--- config.mk ---
export PLATFORM = ihp-sg13g2
export DESIGN_NAME = mem_access_unit_flat
export DESIGN_NICKNAME = d
export VERILOG_FILES = /design/src/rtl/mem_access_unit_if.sv /design/src/rtl/mem_access_unit.sv /design/src/flat_wrapper.sv
export SDC_FILE = /design/constraint.sdc
export NUM_CORES = 1
export LEC_CHECK = 0
export BUFFER_PORTS_ARGS = -buffer_cell sg13g2_buf_2
export CELL_PAD_IN_SITES_DETAIL_PLACEMENT = 0
export CELL_PAD_IN_SITES_GLOBAL_PLACEMENT = 2
export CORE_MARGIN = 30
export CORE_UTILIZATION = 30
export CTS_CLUSTER_SIZE = 7
export DETAILED_ROUTE_END_ITERATION = 8
export PLACE_DENSITY = 0.85
export SYNTH_ARGS = -nofsm -noshare
export SYNTH_HDL_FRONTEND = slang
export SYNTH_SLANG_ARGS = --single-unit
--- constraint.sdc ---
create_clock -name clk -period 1 [get_ports clk]
set_input_delay 0.05 -clock clk [delete_from_list [all_inputs] [get_ports clk]]
set_output_delay 0.05 -clock clk [all_outputs]
set_load 0.01 [all_outputs]
--- src/rtl/mem_access_unit_if.sv ---
// mem_access_unit_if: CPU-side request/response and data-memory bus of the load/store sequencer.
interface mem_access_unit_if #(parameter int ADDR_W = 12);
  logic              req;
  logic [2:0]        op;
  logic [ADDR_W-1:0] addr;
  logic [31:0]       wdata;
  logic              ready;
  logic              done;
  logic              err;
  logic [31:0]       rdata;
  logic [ADDR_W-1:0] dm_addr;
  logic [31:0]       dm_din;
  logic              dm_we;
  logic              dm_lb_flag;
  logic [31:0]       dm_dout;
  modport master (output req, op, addr, wdata, dm_dout,
                  input ready, done, err, rdata, dm_addr, dm_din, dm_we, dm_lb_flag);
  modport slave (input req, op, addr, wdata, dm_dout,
                 output ready, done, err, rdata, dm_addr, dm_din, dm_we, dm_lb_flag);
endinterface

--- src/rtl/mem_access_unit.sv ---
// mem_access_unit: sequences byte/half/word loads and stores onto a word-only data memory.
module mem_access_unit #(parameter int ADDR_W = 12) (
  input logic            clk,
  input logic            rst_n,
  mem_access_unit_if.slave bus
);
  localparam logic [2:0] OP_LW = 3'd0, OP_LB = 3'd1, OP_LBU = 3'd2, OP_LH = 3'd3,
                         OP_LHU = 3'd4, OP_SW = 3'd5, OP_SB = 3'd6, OP_SH = 3'd7;
  typedef enum logic [2:0] {IDLE, LOAD, WRITE, RMW_RD, RMW_WR, RESP} state_t;
  state_t            state_q, state_d;
  logic [2:0]        op_q, op_d;
  logic [ADDR_W-1:0] addr_q, addr_d;
  logic [31:0]       wdata_q, wdata_d, rdata_q, rdata_d, merge_q, merge_d;
  logic              err_q, err_d;
  logic              mis;
  logic [4:0]        lane_sh;
  logic [31:0]       sh, ext, lane_m;
  assign mis = ((bus.op == OP_LW || bus.op == OP_SW) && bus.addr[1:0] != 2'b00) ||
               ((bus.op == OP_LH || bus.op == OP_LHU || bus.op == OP_SH) && bus.addr[0]);
  assign lane_sh = {addr_q[1:0], 3'b000};
  // Halves are 2-byte aligned, so the byte-offset shift also selects the half.
  assign sh = bus.dm_dout >> lane_sh;
  assign ext = op_q == OP_LB  ? {{24{sh[7]}}, sh[7:0]} :
               op_q == OP_LBU ? {24'b0, sh[7:0]} :
               op_q == OP_LH  ? {{16{sh[15]}}, sh[15:0]} :
               op_q == OP_LHU ? {16'b0, sh[15:0]} : sh;
  assign lane_m = (op_q == OP_SB ? 32'h0000_00ff : 32'h0000_ffff) << lane_sh;
  always_ff @(posedge clk or negedge rst_n) begin
    if (!rst_n) begin
      state_q <= IDLE;
      op_q    <= OP_LW;
      addr_q  <= '0;
      wdata_q <= '0;
      rdata_q <= '0;
      merge_q <= '0;
      err_q   <= 1'b0;
    end else begin
      state_q <= state_d;
      op_q    <= op_d;
      addr_q  <= addr_d;
      wdata_q <= wdata_d;
      rdata_q <= rdata_d;
      merge_q <= merge_d;
      err_q   <= err_d;
    end
  end
  always_comb begin
    state_d = state_q;
    op_d    = op_q;
    addr_d  = addr_q;
    wdata_d = wdata_q;
    rdata_d = rdata_q;
    merge_d = merge_q;
    err_d   = err_q;
    case (state_q)
      IDLE: if (bus.req) begin
        op_d    = bus.op;
        addr_d  = bus.addr;
        wdata_d = bus.wdata;
        err_d   = mis;
        state_d = mis ? RESP : bus.op <= OP_LHU ? LOAD : bus.op == OP_SW ? WRITE : RMW_RD;
      end
      LOAD: begin
        rdata_d = ext;
        state_d = RESP;
      end
      RMW_RD: begin
        merge_d = (bus.dm_dout & ~lane_m) | ((wdata_q << lane_sh) & lane_m);
        state_d = RMW_WR;
      end
      WRITE, RMW_WR: state_d = RESP;
      default: state_d = IDLE;
    endcase
  end
  assign bus.ready      = state_q == IDLE;
  assign bus.done       = state_q == RESP;
  assign bus.err        = state_q == RESP && err_q;
  assign bus.rdata      = rdata_q;
  assign bus.dm_addr    = {addr_q[ADDR_W-1:2], 2'b00};
  assign bus.dm_we      = state_q == WRITE || state_q == RMW_WR;
  assign bus.dm_din     = state_q == WRITE ? wdata_q : state_q == RMW_WR ? merge_q : 32'h0;
  assign bus.dm_lb_flag = 1'b0;
endmodule

--- src/flat_wrapper.sv ---
// flat-port wrapper written by rule: the top's interface ports become plain ports
module mem_access_unit_flat 
#(parameter int ADDR_W = 12)
  (clk, rst_n, bus_req, bus_op, bus_addr, bus_wdata, bus_dm_dout, bus_ready, bus_done, bus_err, bus_rdata, bus_dm_addr, bus_dm_din, bus_dm_we, bus_dm_lb_flag);
  mem_access_unit_if #(.ADDR_W(ADDR_W)) bus_i ();
  input logic clk;
  input logic rst_n;
  input wire logic [$bits(bus_i.req)-1:0] bus_req;
  input wire logic [$bits(bus_i.op)-1:0] bus_op;
  input wire logic [$bits(bus_i.addr)-1:0] bus_addr;
  input wire logic [$bits(bus_i.wdata)-1:0] bus_wdata;
  input wire logic [$bits(bus_i.dm_dout)-1:0] bus_dm_dout;
  output wire logic [$bits(bus_i.ready)-1:0] bus_ready;
  output wire logic [$bits(bus_i.done)-1:0] bus_done;
  output wire logic [$bits(bus_i.err)-1:0] bus_err;
  output wire logic [$bits(bus_i.rdata)-1:0] bus_rdata;
  output wire logic [$bits(bus_i.dm_addr)-1:0] bus_dm_addr;
  output wire logic [$bits(bus_i.dm_din)-1:0] bus_dm_din;
  output wire logic [$bits(bus_i.dm_we)-1:0] bus_dm_we;
  output wire logic [$bits(bus_i.dm_lb_flag)-1:0] bus_dm_lb_flag;
  assign bus_i.req = bus_req;
  assign bus_i.op = bus_op;
  assign bus_i.addr = bus_addr;
  assign bus_i.wdata = bus_wdata;
  assign bus_i.dm_dout = bus_dm_dout;
  assign bus_ready = bus_i.ready;
  assign bus_done = bus_i.done;
  assign bus_err = bus_i.err;
  assign bus_rdata = bus_i.rdata;
  assign bus_dm_addr = bus_i.dm_addr;
  assign bus_dm_din = bus_i.dm_din;
  assign bus_dm_we = bus_i.dm_we;
  assign bus_dm_lb_flag = bus_i.dm_lb_flag;
  mem_access_unit #(.ADDR_W(ADDR_W)) u_core (.clk(clk), .rst_n(rst_n), .bus(bus_i));
endmodule
---- After elaboration in Yosys (flattened, before gate mapping) ----
Cells that the tools add are included.
word-level totals
  memories kept ........................... 0
  RAM bits ................................ 0
  output and inout port bits .............. 81
  register bits ........................... 115
  memory bits (read-only) ................. 0
  bits in latches ......................... 0
cells by class
  $lt $le $gt $ge ......................... 1
  add/sub/neg operators ................... 0
  mux-type cells .......................... 12
  bitwise operators ....................... 4
  shift-type cells ........................ 3
  multiply operators ...................... 0
  reduce and logical (&&, ||, !) cells .... 13
  div/mod/pow operators ................... 0
  equal/unequal tests ..................... 15
operators with widths
  kind                                                 count
  2-to-1 mux 32 bit                                    6
  AND 32 bit                                           2
  << shifter 32 x 5 -> 32 bit                          2
  inverter 32 bit                                      1
  OR 32 bit                                            1
  >> shifter 32 x 5 -> 32 bit                          1
  equality test 3 bit, second input constant           7
  2-to-1 mux 16 bit                                    1
  equality test 3 x 2 -> 1 bit, second input constant  5
  2-to-1 mux 3 bit                                     3
  case mux 3 bit (3 select lines)                      1
  equality test 3 x 1 -> 1 bit, second input constant  2
  logical NOT 3 bit                                    2
  logical OR 1 bit                                     5
  <= comparator 3 bit, second input constant           1
  logical AND 1 bit                                    3
  OR reduction 3 bit                                   1
  inequality test 2 bit, second input constant         1
  AND reduction 2 bit                                  1
  nonzero test 2 bit                                   1
  2-to-1 mux 1 bit                                     1

---- Depth between registers and ports, before layout ----
Gate-level depths: netlist of run 1.
  depth after elaboration ................. 8
  mapped depth ............................ 9

---- Worst setup path after synthesis of run 1 ----
No wires, ideal clock.
  path type ............................... reg-to-reg
  start ................................... register u_core.addr_q[0]
  end ..................................... register u_core.rdata_q[22], in the netlist u_core.bus.rdata[22]
  stages on the path, launching flop included .. 8
  slack ................................... -0.066 ns
  library setup time ...................... 0.128 ns
  arrival ................................. 0.937 ns
  clock period less this slack ............ 1.066 ns
  cell sequence ........................... dfrbpq_1 > nor2b_2 > buf_8 > a22oi_1 > nor3_2 > buf_8 > o21ai_1 > a22oi_1
between the ends
  word-level cells in the longest chain between the ends .. 5
ends and longest elaborated chain
  item                             line                   RTL
  start: declaration               mem_access_unit.sv:12  logic [ADDR_W-1:0] addr_q, addr_d;
  start signal: assignment         mem_access_unit.sv:40  addr_q <= addr_d;
  >> shifter 32 x 5 -> 32 bit (*)  mem_access_unit.sv:22  assign sh = bus.dm_dout >> lane_sh;
  2-to-1 mux 32 bit                mem_access_unit.sv:26  op_q == OP_LHU ? {16'b0, sh[15:0]} : sh;
  2-to-1 mux 32 bit                mem_access_unit.sv:25  op_q == OP_LH ? {{16{sh[15]}}, sh[15:0]} :
  2-to-1 mux 32 bit                mem_access_unit.sv:24  op_q == OP_LBU ? {24'b0, sh[7:0]} :
  2-to-1 mux 32 bit (*)            mem_access_unit.sv:23  assign ext = op_q == OP_LB ? {{24{sh[7]}}, sh[7:0]} :
  end signal: assignment           mem_access_unit.sv:42  rdata_q <= rdata_d;
  end: declaration                 mem_access_unit.sv:13  logic [31:0] wdata_q, wdata_d, rdata_q, rdata_d, merge_q, merge_d;
Mark *: on every way between the ends. The rest lies on a longest branch, timed or not.
A chain may end at the register's enable or synchronous reset.

---- Final worst setup path of run 1 ----
  start ................................... register u_core.state_q[0]
  end ..................................... output bus_dm_din[1]
between the ends
  word-level cells in the longest chain between the ends .. 3
ends and longest elaborated chain
  item                      line                   RTL
  start: declaration        mem_access_unit.sv:10  state_t state_q, state_d;
  start signal: assignment  mem_access_unit.sv:38  state_q <= state_d;
  equality test 3 bit       mem_access_unit.sv:81  assign bus.dm_din = state_q == WRITE ? wdata_q : state_q == RMW_WR ? merge_q : 32'h0;
  2-to-1 mux 32 bit         mem_access_unit.sv:81
  2-to-1 mux 32 bit (*)     mem_access_unit.sv:81
  end: declaration          flat_wrapper.sv:18     output wire logic [$bits(bus_i.dm_din)-1:0] bus_dm_din;
Marked as above.

==> results of run 1 <==
power by group through the flow:
| stage | clock network (mW) | logic [mW] | registers (mW) |
|---|---|---|---|
| final | 6.71 | 9.06 | 10.3 |
| after global routing | 7.00 | 9.89 | 10.4 |
| after CTS | 6.72 | 8.38 | 10.3 |
| after detailed placement | 0 | 7.49 | 10.3 |
| after global placement | 0 | 7.39 | 10.3 |
| after floorplan | 0 | 4.58 | 10.0 |
synth_stat cells:
cell	count
nor2b_2	3
inv_1	83
nor2_1	45
and2_1	20
tielo	1
nand2_1	32
nor2_2	1
nor3_1	18
o21ai_1	40
dfrbpq_1	115
buf_8	4
xor2_1	1
buf_4	11
a21oi_1	21
mux2_1	81
inv_2	2
a21oi_2	1
nor2b_1	8
buf_2	20
buf_1	30
a221oi_1	18
or2_1	1
nand2b_1	13
nor4_1	8
nor3_2	1
a22oi_1	58
nand3b_1	3
a21o_1	8
path summary, 6_finish.rpt:
path,to,cells past startpoint,slack (ns),from
hold / removal,u_core.bus.rdata[14]$_DFFE_PN0P_,5,0.02,bus_dm_dout[22]
hold reg to reg,u_core.merge_q[0]$_DFFE_PN0P_,2,0.29,u_core.merge_q[0]$_DFFE_PN0P_
min in group asynchronous,u_core.merge_q[23]$_DFFE_PN0P_,2,0.31,rst_n
setup reg to reg,u_core.wdata_q[2]$_DFFE_PN0P_,8,-0.15,u_core.state_q[2]$_DFFE_PN0P_
setup / recovery,bus_dm_din[1],8,-0.29,u_core.state_q[0]$_DFFE_PN0P_
max in group asynchronous,u_core.addr_q[11]$_DFFE_PN0P_,4,0.31,rst_n
critical path, cell delays in order (launching register included):
cell and delay, ns:
dfrbpq_2 0.19, buf_8 0.08, nor2_2 0.06, and2_2 0.12, buf_8 0.10, buf_2 0.08
a22oi_1 0.10, inv_1 0.05, buf_2 0.09
cell families after synthesis:
family	share of synthesized area, %
AOI/OAI and AO/OA	14.1
and+or+nand+nor	11.7
buffers and inverters	10.1
xor gates and xnor gates	0.131
muxes	13.2
other	0.0654
DFF	50.8
through the flow:
step	worst slack, ns	TNS [ns]
after floorplan	-0.0653	-1.22
after global placement	-0.116	-4.77
after detailed placement	-0.148	-5.97
after CTS	-0.297	-12.60
after global routing	-0.371	-29.69
final	-0.287	-18.94
layout make-up:
class	count	area, um^2
multi-input cells	381	4570
repair buffers	393	5010
clock buffers	49	1500
tie cells	3	21.8
fillers	2102	19000
clock inverters	13	70.8
inverters	85	470
flip-flops and latches	115	5640
sequential cells by signal, indices dropped and copies added, names as in the netlist:
signal,count
u_core.merge_q,32
u_core.op_q,3
u_core.wdata_q,32
u_core.addr_q,12
u_core.state_q,3
u_core.err_q,1
u_core.bus.rdata,32
layer usage:
metal	part of all wire (%)	routed length (um)	vias up
Metal2	55	18700	2682
Metal4	1.9	658	0
Metal1	-	-	3066
Metal3	43	14800	80
Metal5	0	0	-
what timing repair did:
item                                    4_1_cts  5_1_grt
pin swaps                                    53       49
resized for setup                            80       58
endpoints found under the setup margin      103      150
setup buffers                                23       15
hold buffers                                 76        0
hold endpoints to repair                     79        0
==> flow_summary.ini, run 1 <==
[grt]
grt_usage_pct = 6.93
grt_pass1_vias = 6285
use_metal2_pct = 17.4
top_usage_layer = Metal2
grt_max_degree = 17
antenna_found_initial = 0
grtUsagemetal3_pct = 11.0
overflow = 0
gr-usage-metal4_pct = 0.0668
grt_first_pass_wirelength_mm = 49.0

[pwr]
swShare_pct = 26.9
p_per_area_nw_per_um2 = 1500
combPwrFrac_pct = 34.8
power.switching_mw = 7.01
p_clk_share_pct = 25.8
power.leakage_nw = 1350
internal_power_mw = 19.0
pwr-share-seq_pct = 39.4
finalPower_mw = 26.0
peakVddDrop_mv = 24.0

[routing]
antenna_left = 0
dr_total_vias = 5828
wire_per_inst_um = 33.0
vias_per_cell = 5.61
drt-total-wl_mm = 34.2
drc = 0
first_iter_violations = 243
firstDrtPassIters = 4

[timing]
drv_slew = 0
setup_viol = 141
fmax_ghz = 0.777
worst_pin_slew_ns = 0.267
hold_viol = 0
drv_fanout = 1
hold_ws_ns = 0.0217
max_slew_margin_pct = 89.4
grt_setup_unrepaired = yes
worst_slack_ns = -0.287
post-route-period-util_pct = 129
finalCriticalPeriod_ns = 1.29
clock_skew_ns = 0.0136

[run]
maxCapViolations = 0

[placement]
placed_cell_area_um2 = 13300
port_buffers = 159
dp_hpwl_mm = 26.1
gp_congestion = 0.536
placed_cells = 873

[worst_setup_path]
crit_type = flop to primary output
path_max_fanout = 8
cp-start-kind = flop
required_ns = 0.95
critPathArrivalTime_ns = 1.24
crit_path_end_kind = primary output

[logic_synthesis]
synth.avg_cell_area_um2 = 17.2
netlist_instances = 647
ys_ff_latch = 115
yosysWarnings = 1
synthTopCellsByArea = dfrbpq_1 (51%), mux2_1 (13%), a22oi_1 (5.7%)
ys_types = 28
yosysSeqAreaShare_pct = 50.8
synthesis.area_um2 = 11100
synth_largest_area_cell = dfrbpq_1
netlist.area_leader.share_pct = 50.8

[layout]
finalNonFillerCells = 1039
final_cell_mix = buf_2 (195), dfrbpq_1 (109), inv_1 (96)
design_area_um2 = 17300
layout_commonest_cell = buf_2
drive_gt1_share_pct = 34.6
final_core_util_pct = 47.7
nNetsFinal = 1110
area_growth_pct = 55.8
n_antenna_cell = 0

[hold_path]
hp-class = input pin to flop

[clock_tree]
htree_num_levels = 5
cts_buffer_depth = 3
clk_pin_slew_worst_paths_ns = 0.02
clkLatencyLatePin_ns = 0.38
cts_inserted_buffers = 49
clkSinkCount = 115
tritoncts = built
root_buffer = buf_8

[die]
dieWidth_um = 252
fp.coreArea_um2 = 36300
die_h_um = 252
n_tap_cell = 0
placementRows = 50
pin_count = 163
die-area_um2 = 63700
start_util_pct = 30.6

[outcome]
violations = fanout limit, setup timing
outcome = complete, but fails checks
(Power assumes the default switching activity.)
==> inputs of run 2 (changes only) <==
ABC_AREA = 1   (was not set)
PLACE_DENSITY = 0.88   (was 0.85)
==> flow_summary.ini, run 2 <==
[layout]
n_fill_cell = 2209
seq_area_um2 = 5640
area_growth_pct = 58.2
multi_input_area_um2 = 5250
n_antenna_cell = 0
nNetsFinal = 1282
final_core_util_pct = 48.3
layout_commonest_cell = buf_2
drive_gt1_share_pct = 37.2
design_area_um2 = 18300
final_cell_mix = buf_2 (184), nand2_1 (127), dfrbpq_1 (109)

[worst_setup_path]
crit_type = flop to primary output
crit_path_end_kind = primary output
critPathArrivalTime_ns = 1.25
cp-start-kind = flop
cpLargestDelayFamily = buffers and inverters
crit_top_cell = buf_8
critPathBufInv = 4
cp_cell_sequence = buf_1 > nor2_2 > nand2_2 > buf_8 > buf_8 > o21ai_1 > buf_2
required_ns = 0.95
path_max_fanout = 7
critical-path-max-stage-delay_ns = 0.19
crit_slowest_cell = dfrbpq_2

[clock_tree]
cts_buffer_depth = 3
htree_num_levels = 5
tritoncts = built
cts_inserted_buffers = 49
clkLatencyLatePin_ns = 0.37
clk_pin_slew_worst_paths_ns = 0.02
clkSinkCount = 115
root_buffer = buf_8

[timing]
hold_viol = 0
drv_fanout = 1
max_slew_margin_pct = 90.4
grt_setup_unrepaired = yes
finalCriticalPeriod_ns = 1.30
fmax_ghz = 0.770
worst_pin_slew_ns = 0.240
worst_slack_ns = -0.299
drv_slew = 0
setup_tns_ns = -19.20
post-route-period-util_pct = 130
clock_skew_ns = 0.0134
setup_viol = 143

[logic_synthesis]
yosysMostFrequentCell = nand2_1
netlist.area_leader.share_pct = 48.8
synth_largest_area_cell = dfrbpq_1
yosysWarnings = 1
synthTopCellsByArea = dfrbpq_1 (49%), nand2_1 (9.9%), o21ai_1 (6.8%)
ys_types = 25
synth.avg_cell_area_um2 = 14.6
yosysSeqAreaShare_pct = 48.8
synthFlopType = dfrbpq_1
synthesis.area_um2 = 11500
yosys-top-cells-count = nand2_1 (158), dfrbpq_1 (115), nor2_1 (93)
ys_ff_latch = 115
netlist_instances = 790

[routing]
drc = 0
wire_per_inst_um = 30.0
dr_total_vias = 6651
first_iter_violations = 299
firstDrtPassIters = 4
vias_per_cell = 5.49
antenna_left = 0
drt-total-wl_mm = 36.3

[pwr]
peakVddDrop_mv = 24.4
p_per_area_nw_per_um2 = 1490
power.leakage_nw = 1390
finalPower_mw = 27.2

[die]
start_util_pct = 30.6
placementRows = 51
die_h_um = 256
die-area_um2 = 65600
fp.coreArea_um2 = 37800
n_tap_cell = 0
dieWidth_um = 256
pin_count = 163

[placement]
dp_hpwl_mm = 28.4
placed_cell_area_um2 = 13800
port_buffers = 159
gp_congestion = 0.524

[hold_path]
hp-class = input pin to flop

[grt]
grt_pass1_vias = 7052
grt_first_pass_wirelength_mm = 52.4
grt_usage_pct = 7.18
grt_max_degree = 17
overflow = 0
antenna_found_initial = 0

[run]
maxCapViolations = 0

[outcome]
outcome = complete, but fails checks
violations = fanout limit, setup timing
## run 2: cell type report
type,instances,area share (%)
Sequential cell,115,30.9
Timing Repair Buffer,419,29.2
Multi-Input combinational cell,542,28.8
Clock buffer,49,8.24
Inverter,70,2.39
Clock inverter,13,0.388
Tie cell,3,0.119
## run 2: tightest hold or removal path, delay by kind of cell
kind | cells | cell delay [ns]
buf+inv | 2 | 0.13
compound gates | 2 | 0.12
simple gates | 1 | 0.03
## run 2: final timing paths
check	depth (start not counted)	to	startpoint	slack (ns)
worst max-delay path	7	bus_dm_din[31]	u_core.state_q[1]$_DFFE_PN0P_	-0.30
worst min-delay path	5	u_core.merge_q[16]$_DFFE_PN0P_	bus_dm_dout[16]	0.002
worst min register to register	2	u_core.bus.rdata[2]$_DFFE_PN0P_	u_core.bus.rdata[2]$_DFFE_PN0P_	0.29
max in group asynchronous	4	u_core.bus.rdata[24]$_DFFE_PN0P_	rst_n	0.26
min in group asynchronous	2	u_core.merge_q[16]$_DFFE_PN0P_	rst_n	0.33
worst max register to register	11	u_core.addr_q[1]$_DFFE_PN0P_	u_core.state_q[1]$_DFFE_PN0P_	-0.17
## run 2: kinds of logic (layout without fill, tap and decap cells)
logic type / Yosys count / after routing / share of synthesized area (%)
other cells: 1 / 3 / 0.0629
compound gates: 186 / 186 / 15.7
buf+inv: 132 / 551 / 8.93
flops: 115 / 115 / 48.8
mux: 26 / 26 / 4.09
simple gates: 330 / 330 / 22.4
## run 2: what timing repair did
item	4_1_cts	5_1_grt
setup endpoints to repair	97	151
setup buffers	32	21
pin swaps	22	49
resized for setup	118	90
hold endpoints to repair	87	0
hold buffers	78	0
## run 2: metal layers
layer	wire, um	up-vias	share of wire [%]	global-route usage [%]
Metal4	908	2	2.5	0
Metal2	19000	3024	52	17.2
Metal1	-	3495	-	-
Metal3	16300	130	45	12.0
Metal5	19	-	0.052	0
## run 2: metrics by stage
step	instances	hold WS, ns	worst slack (ns)
global route	1211	-0.00648	-0.377
floorplan	792	0.147	0.0341
CTS	1196	0.00154	-0.260
global placement	1030	0.228	-0.0732
finish	1211	0.00234	-0.299
detailed placement	1030	0.230	-0.0878
## run 2: report_power, final
part	switching, mW	total, mW	internal [mW]
Combinational	5.54	10.4	4.82
Sequential	0.909	10.1	9.23
Clock	1.93	6.70	4.77
Total	8.38	27.2	18.8
==> inputs of run 3 (changes only) <==
RECOVER_POWER = 25   (was not set)
==> flow_summary.ini, run 3 (synthesis results as in run 2) <==
[die]
pin_count = 163
dieWidth_um = 256
placementRows = 51
fp.coreArea_um2 = 37800
die-area_um2 = 65600
n_tap_cell = 0
start_util_pct = 30.6
die_h_um = 256

[clock_tree]
root_buffer = buf_8
cts_buffer_depth = 3
htree_num_levels = 5
clk_pin_slew_worst_paths_ns = 0.02
clkSinkCount = 115
tritoncts = built
cts_inserted_buffers = 49
clkLatencyLatePin_ns = 0.37

[layout]
final_cell_mix = buf_2 (181), nand2_1 (127), dfrbpq_1 (109)
layout_commonest_cell = buf_2
n_antenna_cell = 0
area_growth_pct = 58.0
drive_gt1_share_pct = 36.7
design_area_um2 = 18200
nNetsFinal = 1282

[grt]
grt_max_degree = 17
grt_usage_pct = 7.18
grt_pass1_vias = 7052
antenna_found_initial = 0
grt_first_pass_wirelength_mm = 52.4
overflow = 0

[routing]
dr_total_vias = 6651
vias_per_cell = 5.49
first_iter_violations = 290
wire_per_inst_um = 30.0
antenna_left = 0
drc = 0
firstDrtPassIters = 4
drt-total-wl_mm = 36.3

[timing]
hold_viol = 0
fmax_ghz = 0.772
post-route-period-util_pct = 130
hold_ws_ns = 0.00526
drv_fanout = 1
worst_slack_ns = -0.296
setup_tns_ns = -19.01
max_slew_margin_pct = 90.4
drv_slew = 0
worst_pin_slew_ns = 0.240
setup_viol = 143
grt_setup_unrepaired = yes
clock_skew_ns = 0.0135
finalCriticalPeriod_ns = 1.30

[worst_setup_path]
crit_type = flop to primary output
crit_slowest_cell = dfrbpq_2
critical-path-max-stage-delay_ns = 0.19
reg2reg_from = u_core.state_q[1]$_DFFE_PN0P_
critPathArrivalTime_ns = 1.25
cpLargestDelayFamily = buffers and inverters
reg2reg_depth = 11
reg2reg_to = u_core.addr_q[1]$_DFFE_PN0P_
path_max_fanout = 7
crit_path_end_kind = primary output
cp_cell_sequence = buf_1 > nor2_2 > nand2_2 > buf_8 > buf_8 > o21ai_1 > buf_2
crit_top_cell = buf_8
ff2ff_setup_slack_ns = -0.17
required_ns = 0.95
critPathBufInv = 4
cp-start-kind = flop

[pwr]
finalPower_mw = 27.2
power.leakage_nw = 1390
peakVddDrop_mv = 24.4
p_per_area_nw_per_um2 = 1490

[hold_path]
hold_end = u_core.merge_q[16]$_DFFE_PN0P_
hp-class = input pin to flop
min_from = bus_dm_dout[16]
whs_path_depth = 5

[placement]
placed_cell_area_um2 = 13800
dp_slack_ns = -0.0878
dp_hpwl_mm = 28.4
gp_congestion = 0.524
port_buffers = 159

[run]
maxCapViolations = 0

[outcome]
outcome = complete, but fails checks
violations = fanout limit, setup timing
[run 3: cell types whose count changed in the layout (fill, tap and decap cells not counted)]
| cell | before | now |
|---|---|---|
| buf_2 | 184 | 181 |
| buf_8 | 70 | 69 |
| buf_4 | 20 | 19 |
| buf_1 | 87 | 92 |
[run 3: how the worst max path moves through the flow]
stage	start	end	slack, ns	depth (start not counted)
2_1_floorplan	u_core.addr_q[0]$_DFFE_PN0P_	u_core.bus.rdata[22]$_DFFE_PN0P_	0.03	10
3_3_place_gp	u_core.addr_q[0]$_DFFE_PN0P_	u_core.bus.rdata[29]$_DFFE_PN0P_	-0.07	8
3_5_place_dp	u_core.addr_q[0]$_DFFE_PN0P_	u_core.bus.rdata[31]$_DFFE_PN0P_	-0.09	8
4_1_cts	u_core.state_q[1]$_DFFE_PN0P_	bus_dm_din[19]	-0.26	7
5_1_grt	u_core.state_q[1]$_DFFE_PN0P_	bus_dm_din[0]	-0.38	8
6_report	u_core.state_q[1]$_DFFE_PN0P_	bus_dm_din[31]	-0.30	7
[run 3: power breakdown]
part	switching [mW]	internal [mW]	total, mW
Sequential	0.911	9.23	10.1
Clock	1.93	4.77	6.70
Combinational	5.54	4.82	10.4
Total	8.38	18.8	27.2
[run 3: repair_timing]
item | CTS | global route
gates resized for setup | 118 | 90
setup endpoints to repair | 97 | 151
endpoints found under the hold margin | 87 | 0
pin swaps | 22 | 49
setup buffers | 32 | 21
hold buffers | 78 | 0
[run 3: layout make-up]
class | count | area, um^2
fillers | 2212 | 19500
flip-flops and latches | 115 | 5640
repair buffers | 419 | 5300
multi-input cells | 542 | 5250
clock buffers | 49 | 1500
inverters | 70 | 435
clock inverters | 13 | 70.8
tie cells | 3 | 21.8
[run 3: worst register-to-register path, stage delays in order (launching register included)]
cell and delay (ns):
dfrbpq_2 0.19, buf_1 0.08, nor2_2 0.08, buf_1 0.08
buf_1 0.07, nand2_2 0.06, inv_2 0.05, nand2_2 0.08
buf_8 0.10, buf_4 0.08, buf_8 0.08, o21ai_1 0.10
[run 3: metrics by stage]
| step | cells | utilization [%] |
|---|---|---|
| after global placement | 1030 | 36.6 |
| after CTS | 1196 | 46.5 |
| after floorplan | 792 | - |
| after detailed placement | 1030 | 36.6 |
| after global routing | 1211 | 48.3 |
| final | 1211 | 48.3 |
[run 3: per-layer routing]
metal	wire length (um)	vias up	part of all wire (%)	global-route usage, %
Metal1	-	3495	-	-
Metal2	19200	3032	53	17.2
Metal3	16400	121	45	12.0
Metal4	741	3	2.0	0
Metal5	19	-	0.052	0
